**src/rtl/mux_nto1_scan.sv**
```systemverilog
// Registered N-to-1 channel sequencer with direct select, round-robin scan and freeze.
// y, y_valid, ch_idx and scan_wrap all update together, one cycle after the inputs.
module mux_nto1_scan #(
    parameter int N       = 8,
    parameter int W       = 4,
    parameter int DWELL_W = 8
) (
    input  logic                     clk,
    input  logic                     rst_n,
    input  logic [N*W-1:0]           d,
    input  logic [$clog2(N)-1:0]     sel,
    input  logic [1:0]               mode,
    input  logic [N-1:0]             en_mask,
    input  logic [DWELL_W-1:0]       dwell,
    output logic [W-1:0]             y,
    output logic                     y_valid,
    output logic [$clog2(N)-1:0]     ch_idx,
    output logic                     scan_wrap
);

    localparam int SEL_W = $clog2(N);

    localparam logic [1:0] MODE_DIRECT = 2'b00;
    localparam logic [1:0] MODE_SCAN   = 2'b01;
    localparam logic [1:0] MODE_FREEZE = 2'b10;

    logic [W-1:0]       y_q, y_d;
    logic               y_valid_q, y_valid_d;
    logic [SEL_W-1:0]   ch_idx_q, ch_idx_d;
    logic               scan_wrap_q, scan_wrap_d;
    logic [DWELL_W-1:0] cnt_q, cnt_d;
    logic [1:0]         prev_mode_q, prev_mode_d;

    logic [W-1:0]       ch_data [N];
    logic [SEL_W-1:0]   s;
    logic               sel_ok;

    // Circular search for an enabled channel; the exclusive form visits start last,
    // so a single enabled channel finds itself.
    function automatic logic [SEL_W-1:0] find_enabled(
        input logic [SEL_W-1:0] start,
        input logic [N-1:0]     mask,
        input logic             inclusive
    );
        logic [SEL_W-1:0] r;
        logic [SEL_W-1:0] idx_s;
        logic             found;
        int               idx;
        r     = start;
        found = 1'b0;
        for (int i = 0; i < N; i++) begin
            idx = int'(start) + i + (inclusive ? 0 : 1);
            if (idx >= N) begin
                idx = idx - N;
            end
            idx_s = SEL_W'(idx);
            if (!found && mask[idx_s]) begin
                r     = idx_s;
                found = 1'b1;
            end
        end
        return r;
    endfunction

    always_comb begin
        for (int k = 0; k < N; k++) begin
            ch_data[k] = d[k*W +: W];
        end
    end

    assign sel_ok = (int'(sel) < N);

    always_comb begin
        y_d         = y_q;
        y_valid_d   = y_valid_q;
        ch_idx_d    = ch_idx_q;
        cnt_d       = cnt_q;
        scan_wrap_d = 1'b0;
        prev_mode_d = mode;
        s           = ch_idx_q;

        case (mode)
            MODE_DIRECT: begin
                cnt_d = '0;
                if (sel_ok) begin
                    s         = sel;
                    ch_idx_d  = s;
                    y_d       = ch_data[s];
                    y_valid_d = 1'b1;
                end else begin
                    y_d       = '0;
                    y_valid_d = 1'b0;
                end
            end
            MODE_SCAN: begin
                if (en_mask == '0) begin
                    // Recording freeze forces the entry search once the mask returns.
                    y_d         = '0;
                    y_valid_d   = 1'b0;
                    prev_mode_d = MODE_FREEZE;
                end else begin
                    if (prev_mode_q != MODE_SCAN) begin
                        cnt_d = '0;
                        s     = find_enabled(ch_idx_q, en_mask, 1'b1);
                    end else if (cnt_q < dwell) begin
                        cnt_d = cnt_q + 1'b1;
                        s     = ch_idx_q;
                    end else begin
                        cnt_d       = '0;
                        s           = find_enabled(ch_idx_q, en_mask, 1'b0);
                        scan_wrap_d = (s <= ch_idx_q);
                    end
                    ch_idx_d  = s;
                    y_d       = ch_data[s];
                    y_valid_d = 1'b1;
                end
            end
            default: begin
                if (prev_mode_q == MODE_SCAN) begin
                    cnt_d = '0;
                end
            end
        endcase
    end

    always_ff @(posedge clk) begin
        if (!rst_n) begin
            y_q         <= '0;
            y_valid_q   <= 1'b0;
            ch_idx_q    <= '0;
            scan_wrap_q <= 1'b0;
            cnt_q       <= '0;
            prev_mode_q <= MODE_FREEZE;
        end else begin
            y_q         <= y_d;
            y_valid_q   <= y_valid_d;
            ch_idx_q    <= ch_idx_d;
            scan_wrap_q <= scan_wrap_d;
            cnt_q       <= cnt_d;
            prev_mode_q <= prev_mode_d;
        end
    end

    assign y         = y_q;
    assign y_valid   = y_valid_q;
    assign ch_idx    = ch_idx_q;
    assign scan_wrap = scan_wrap_q;

endmodule

```
**config.mk**
```make
export PLATFORM = ihp-sg13g2
export DESIGN_NAME = mux_nto1_scan
export DESIGN_NICKNAME = d
export VERILOG_FILES = /design/src/rtl/mux_nto1_scan.sv
export SDC_FILE = /design/constraint.sdc
export NUM_CORES = 1
export LEC_CHECK = 0
export BUFFER_PORTS_ARGS = -buffer_cell sg13g2_buf_1
export CAP_MARGIN = 0
export CORE_UTILIZATION = 60
export DETAILED_ROUTE_END_ITERATION = 8
export PLACE_DENSITY_LB_ADDON = 0.3
export RECOVER_POWER = 25
export SLEW_MARGIN = 5
export SYNTH_ARGS = -nofsm -noshare
export SYNTH_HDL_FRONTEND = slang
export SYNTH_SLANG_ARGS = --single-unit
```
**constraint.sdc**
```tcl
create_clock -name clk -period 6.2 [get_ports clk]
set_input_delay 0.31 -clock clk [delete_from_list [all_inputs] [get_ports clk]]
set_output_delay 0.31 -clock clk [all_outputs]
set_load 0.02 [all_outputs]
```
Word level (Yosys, flattened, before mapping)
Cells that the tools add are included.

Add/sub/neg operators: 30. $mul: 0. Div/mod/pow operators: 0. Order comparisons: 35. Equality and inequality tests: 4. Shift-type cells: 0. Multiplexer cells: 209. Bitwise operators: 4. Reduce and logical (&&, ||, !) cells: 35.

Operators by type and width (number): $mux W3 (96); $mux W1 (80); $lt A3 B4 Y1 const B (16); $bmux W1 S3 (16); $sub A3 B1 Y3 const B (15); $ge A4 B4 Y1 const B (9); $add A4 B1 Y5 const B (7); $ge A5 B4 Y1 const B (7); $mux W8 (4); $bmux W4 S3 (2); $mux W4 (5); $add A3 B3 Y4 const B (4); $pmux W8 S2 (1); $logic_and A1 B1 Y1 (14); $logic_not A1 Y1 (14); $add A3 B2 Y4 const B (2); $add A8 B1 Y8 const B (1); $logic_not A8 Y1 (1); $lt A8 B8 Y1 (1); $not A3 Y4 (2); $pmux W4 S2 (1); $pmux W3 S2 (1); $reduce_or A5 Y1 (1); $add A3 B1 Y4 const B (1); other kinds (12) (16).

Flip-flop bits (word level): 19. Latch bits: 0. Bits in writable memories: 0. ROM bits: 0. Bits of input ports: 55. Output and inout bits: 9. Word-level logic and storage cells: 323. Memories: 0.

Depth between registers and ports, before layout
Depth after elaboration: 73. Depth in mapped cells: 15. Mapped depth without buffers: 11.

Least setup slack after synthesis
No wires, ideal clock.

Path type: reg2reg. From: register ch_idx_q[2], in the netlist ch_idx[2]. To: register y_q[0], in the netlist y[0]. Library setup time: 0.125 ns. Data arrival time: 1.997 ns. Required time: 6.075 ns. Setup slack: 4.078 ns. Stages on the path, launching flop included: 15. Path buffers: 3. Period minus slack after synthesis: 2.122 ns. Cells stage by stage: dfrbpq_1 > buf_16 > mux2_1 > mux4_1 > or2_1 > buf_4 > nor4_2 > nand2_2 > a21oi_2 > nand2_2 > xnor2_1 > buf_8 > mux4_1 > nand3_1 > nand3_1.

Word-level cells in the longest chain between the ends: 73. Elaborated cells between the ends (all ways): 268. Classes of those cells: add/sub: 29; order compare: 15; mux: 195; bitwise: 1; reduce/logical: 28.

RTL lines: from (decl) (RTL line 29) `logic [SEL_W-1:0] ch_idx_q, ch_idx_d;`; from (signal assigned) (RTL line 137) `ch_idx_q <= ch_idx_d;`; $add A3 B1 Y4 (RTL line 52) `idx = int'(start) + i + (inclusive ? 0 : 1);`; $ge A4 B4 Y1 or $sub A3 B1 Y3 (tied branches) (RTL line 53, 54); $mux W3 (RTL line 53) `if (idx >= N) begin`; $mux W3 (RTL line 105) `end else if (cnt_q < dwell) begin`; $mux W3 (RTL line 102) `if (prev_mode_q != MODE_SCAN) begin`; $mux W3 (RTL line 96) `if (en_mask == '0) begin`; $mux W3 (RTL line 82) `case (mode)`; $bmux W1 S3 (RTL line 57) `if (!found && mask[idx_s]) begin`; (+56 left out); $mux W3 (*) (RTL line 102); $mux W3 (*) (RTL line 96); $mux W3 (*) (RTL line 82); $not A3 Y4 (not written as such) (*) (RTL line 114) `y_d = ch_data[s];`; $bmux W4 S3 (*) (RTL line 114); $mux W4 (not written as such) (*) (2 in a row) (RTL line 114); $mux W4 (*) (RTL line 96); $pmux W4 S2 (*) (RTL line 82); to (signal assigned) (RTL line 135) `y_q <= y_d;`; to (decl) (RTL line 27) `logic [W-1:0] y_q, y_d;`.

Mark *: on every way between the ends. The rest lies on a longest branch, timed or not. The select of a mux whose other input is x is not followed. A chain may end at the register's enable or synchronous reset.

Final worst setup path
From: register ch_idx_q[0], in the netlist ch_idx[0]. To: register y_q[3], in the netlist y[3].

Same word-level chain as after synthesis.

==> metrics.md <==
| Metric | Value |
|---|---|
| Detailed-route wire length | `10.48 mm` |
| DRT Pass-1 Iters | `4` |
| Layout Skew | `0.006232 ns` |
| Num rows | `23` |
| Final #Nets | `480` |
| Layout cell share with drive strength beyond 1 | `0.03774` |
| Clock slew at reported path FFs | `0.05 ns` |
| Resized Gates After CTS | `0` |
| Core box area | `7929 µm²` |
| Number of global-route vias before repair | `2785` |
| Combinational share of power | `0.468` |
| HP Class | `reg -> reg` |
| Grt ovf | `0` |
| DP HPWL | `8.644 mm` |
| CP top delay family | `simple AND/OR/NAND/NOR gates` |
| Iter 0 DRT Violations | `156` |
| Worst EP arrival | `3.19 ns` |
| Reg2reg end | `y[3]` |
| Hold Path Depth | `2` |
| Root Buffer | `buf_4` |
| Worst Max-Slew Pin Slew | `0.7926 ns` |
| Fin crit share | `0.5032` |
| Routed vias/inst | `6.479` |
| Most common cell after layout, fill and taps aside | `buf_1` |
| Critical R2R Launch | `ch_idx[0]` |
| Most Frequent Cell on Critical Path | `nand2_2` |
| Clock buffer depth | `2` |
| Leakage power | `0.1837 µW` |
| Sink Count | `19` |
| Area Overhead vs Synth | `5.701%` |
| Vias | `2747` |
| Power per cell area | `83.04 nW/µm²` |
| Number of cells on the worst reg-to-reg path | `13` |
| Hold Slack | `0.3352 ns` |
| Cells after DPL | `418` |
| Wire per inst | `24.72 µm` |
| Total track usage | `0.09004` |
| Worst hold endpoint | `y_valid` |
| Commonest non-fill, non-tap cells in the layout | `buf_1, nand3_1, o21ai_1` |
| Sequential area share after synthesis | `0.1839` |
| Fin util | `0.6746` |
| YS warnings | `1` |
| H-tree lvl count | `2` |
| CP Capture Type | `flop` |
| Slowest CP cell | `xnor2_1` |
| Diode count | `0` |
| Drt drc | `0` |
| Min cycle time layout | `3.120 ns` |
| Initial Util | `0.6382` |
| Tap Count | `0` |
| Worst hold start | `y_valid` |
| Syn avg cell area | `14.58 µm²` |
| Max cap viols | `0` |
| Slew headroom | `0.6839` |
| Slowest Stage Delay on Critical Path | `0.61 ns` |
| Top Ports | `64` |
| Clock power share | `0.137` |
| Antenna violations before repair | `0` |
| Count of cell types in the netlist | `38` |
| Buf/Inv on CP | `2` |
| NetSw | `139.4 µW` |
| Antenna-violating nets left | `0` |
| Num CTS Buffers | `5` |
| Die Ht | `126.8 µm` |
| Die Footprint | `16090 µm²` |
| Port Buffer Count | `63` |
| Flop pwr share | `0.395` |
| Reg2reg setup slack | `3.08 ns` |
| Die W | `126.8 µm` |
| Insertion delay of the later-clocked pin in the worst-skew pair | `0.19 ns` |
| Final hold vios | `0` |
| Global placement routability congestion | `0.5878` |
| Internal power | `304.6 µW` |
| Nature of the critical path startpoint | `flop` |
| TNS Setup | `0 ns` |
| Peak Freq | `320.5 MHz` |
| Crit Path Class | `reg -> reg` |
| RSZ-0062 raised after global routing | `false` |
| Crit-path cells | `buf_1 -> buf_1 -> mux4_1 -> nand2b_1 -> nand2_2 -> nor4_2 -> nand2_2 -> a21oi_2 -> nand2_2 -> xnor2_1 -> mux4_1 -> nand3_1 -> nand3_1` |
| CP Max Fanout | `8` |
| Cell area after synthesis | `5060 µm²` |
| Post-CTS Setup Inserts | `0` |
| Max-fanout violation count | `0` |
| Slew Limit Fails | `0` |
| Sw Ratio | `0.3139` |
| # hold bufs at CTS | `0` |
| Top_reg_cell synth | `dfrbpq_1` |
| First-pass GRT wire length | `16.96 mm` |
| Critical Path RT | `6.27 ns` |
| Number of synthesized register bits | `19` |
| Largest net degree at the start of global routing | `9` |
| TritonCTS clock tree | `done` |
| Finished Layout Cells | `424` |
| Final setup vio count | `0` |
| Status | `finished, final reports clean` |
| Peak supply drop | `0.0007408 V` |
| Gate Count Post-Synth | `347` |
worst reg2reg max path: cells and delay by family (launching register included):
kind                      cells  stage delay, ns
xor gates and xnor gates      1            0.61
DFF                           1            0.24
muxes                         2            0.68
buffers and inverters         2            0.44
AOI/OAI and AO/OA             1            0.09
and+or+nand+nor               7            0.93
cell usage after synthesis (3+ instances only):
| cell type | count | area share |
|---|---|---|
| nand3_1 | 31 | 0.056 |
| o21ai_1 | 26 | 0.047 |
| a21oi_1 | 25 | 0.045 |
| nand2_1 | 25 | 0.036 |
| mux4_1 | 23 | 0.17 |
| nor2_1 | 22 | 0.032 |
| dfrbpq_1 | 19 | 0.18 |
| nand2b_1 | 17 | 0.030 |
| and2_1 | 16 | 0.029 |
| mux2_1 | 14 | 0.050 |
| nand4_1 | 11 | 0.024 |
| nor2b_1 | 11 | 0.020 |
| inv_1 | 10 | 0.011 |
| buf_1 | 8 | 0.011 |
| or2_1 | 8 | 0.014 |
| a21o_1 | 7 | 0.018 |
| xnor2_1 | 7 | 0.020 |
| buf_2 | 6 | 0.011 |
| buf_4 | 6 | 0.017 |
| buf_8 | 6 | 0.028 |
| nand3b_1 | 6 | 0.015 |
| a22oi_1 | 5 | 0.011 |
| nor3_1 | 5 | 0.0090 |
| a221oi_1 | 4 | 0.011 |
| and3_1 | 4 | 0.010 |
| buf_16 | 4 | 0.036 |
| nand2_2 | 3 | 0.0065 |
| nor4_1 | 3 | 0.0065 |
| or4_1 | 3 | 0.0086 |
power by group through the flow:
stage               combinational (µW)  sequential [µW]  clock, µW
floorplan                          182              180          0
global placement                   201              177          0
detailed placement                 204              177          0
global route                       224              176       67.3
finish                             208              175       60.9
CTS                                205              175       61.8
stage by stage:
stage	power [µW]	instance area (µm²)	worst slack (ns)
floorplan	361.4	5191	4.078
global placement	378.4	5271	3.277
detailed placement	381.6	5271	3.153
CTS	441.9	5349	3.132
global route	467.0	5349	2.917
finish	444.2	5349	3.080
sequential cells by signal, indices dropped and copies added (netlist names):
signal / cells
cnt_q: 8
y: 4
ch_idx: 3
prev_mode_q: 2
scan_wrap: 1
y_valid: 1
layer usage:
| layer | global-route usage | vias up | routed length, µm |
|---|---|---|---|
| Metal1 | - | 1436 | - |
| Metal2 | 0.2270 | 1239 | 5301 |
| Metal3 | 0.1430 | 68 | 4838 |
| Metal4 | 0 | 4 | 311 |
| Metal5 | 0 | - | 31 |
cell type report:
cell class / count / area, µm²
Multi-Input combinational cell: 286 / 3538
Fill cell: 421 / 2580
Sequential cell: 19 / 930.8
Timing Repair Buffer: 83 / 602.4
Tie cell: 19 / 137.9
Clock buffer: 5 / 72.58
Inverter: 11 / 61.69
Clock inverter: 1 / 5.443
logic make-up after synthesis:
kind of cell    Yosys count  synth area share
compound gates           68            0.1341
flops                    19            0.1839
xor+xnor                  9           0.02582
mux                      37            0.2234
buf+inv                  41            0.1155
simple gates            172            0.3159
other cells               1          0.001434
how the worst max path moves through the flow:
stage / start / endpoint / cells after the start
6_report: ch_idx[0] / y[3] / 13
5_1_grt: ch_idx[0] / y[3] / 13
3_5_place_dp: ch_idx[0] / y[3] / 13
3_3_place_gp: ch_idx[0] / y[2] / 13
4_1_cts: ch_idx[0] / y[3] / 13
2_1_floorplan: ch_idx[2] / y[0] / 14
No activity file was read; power rests on OpenSTA's default activity.
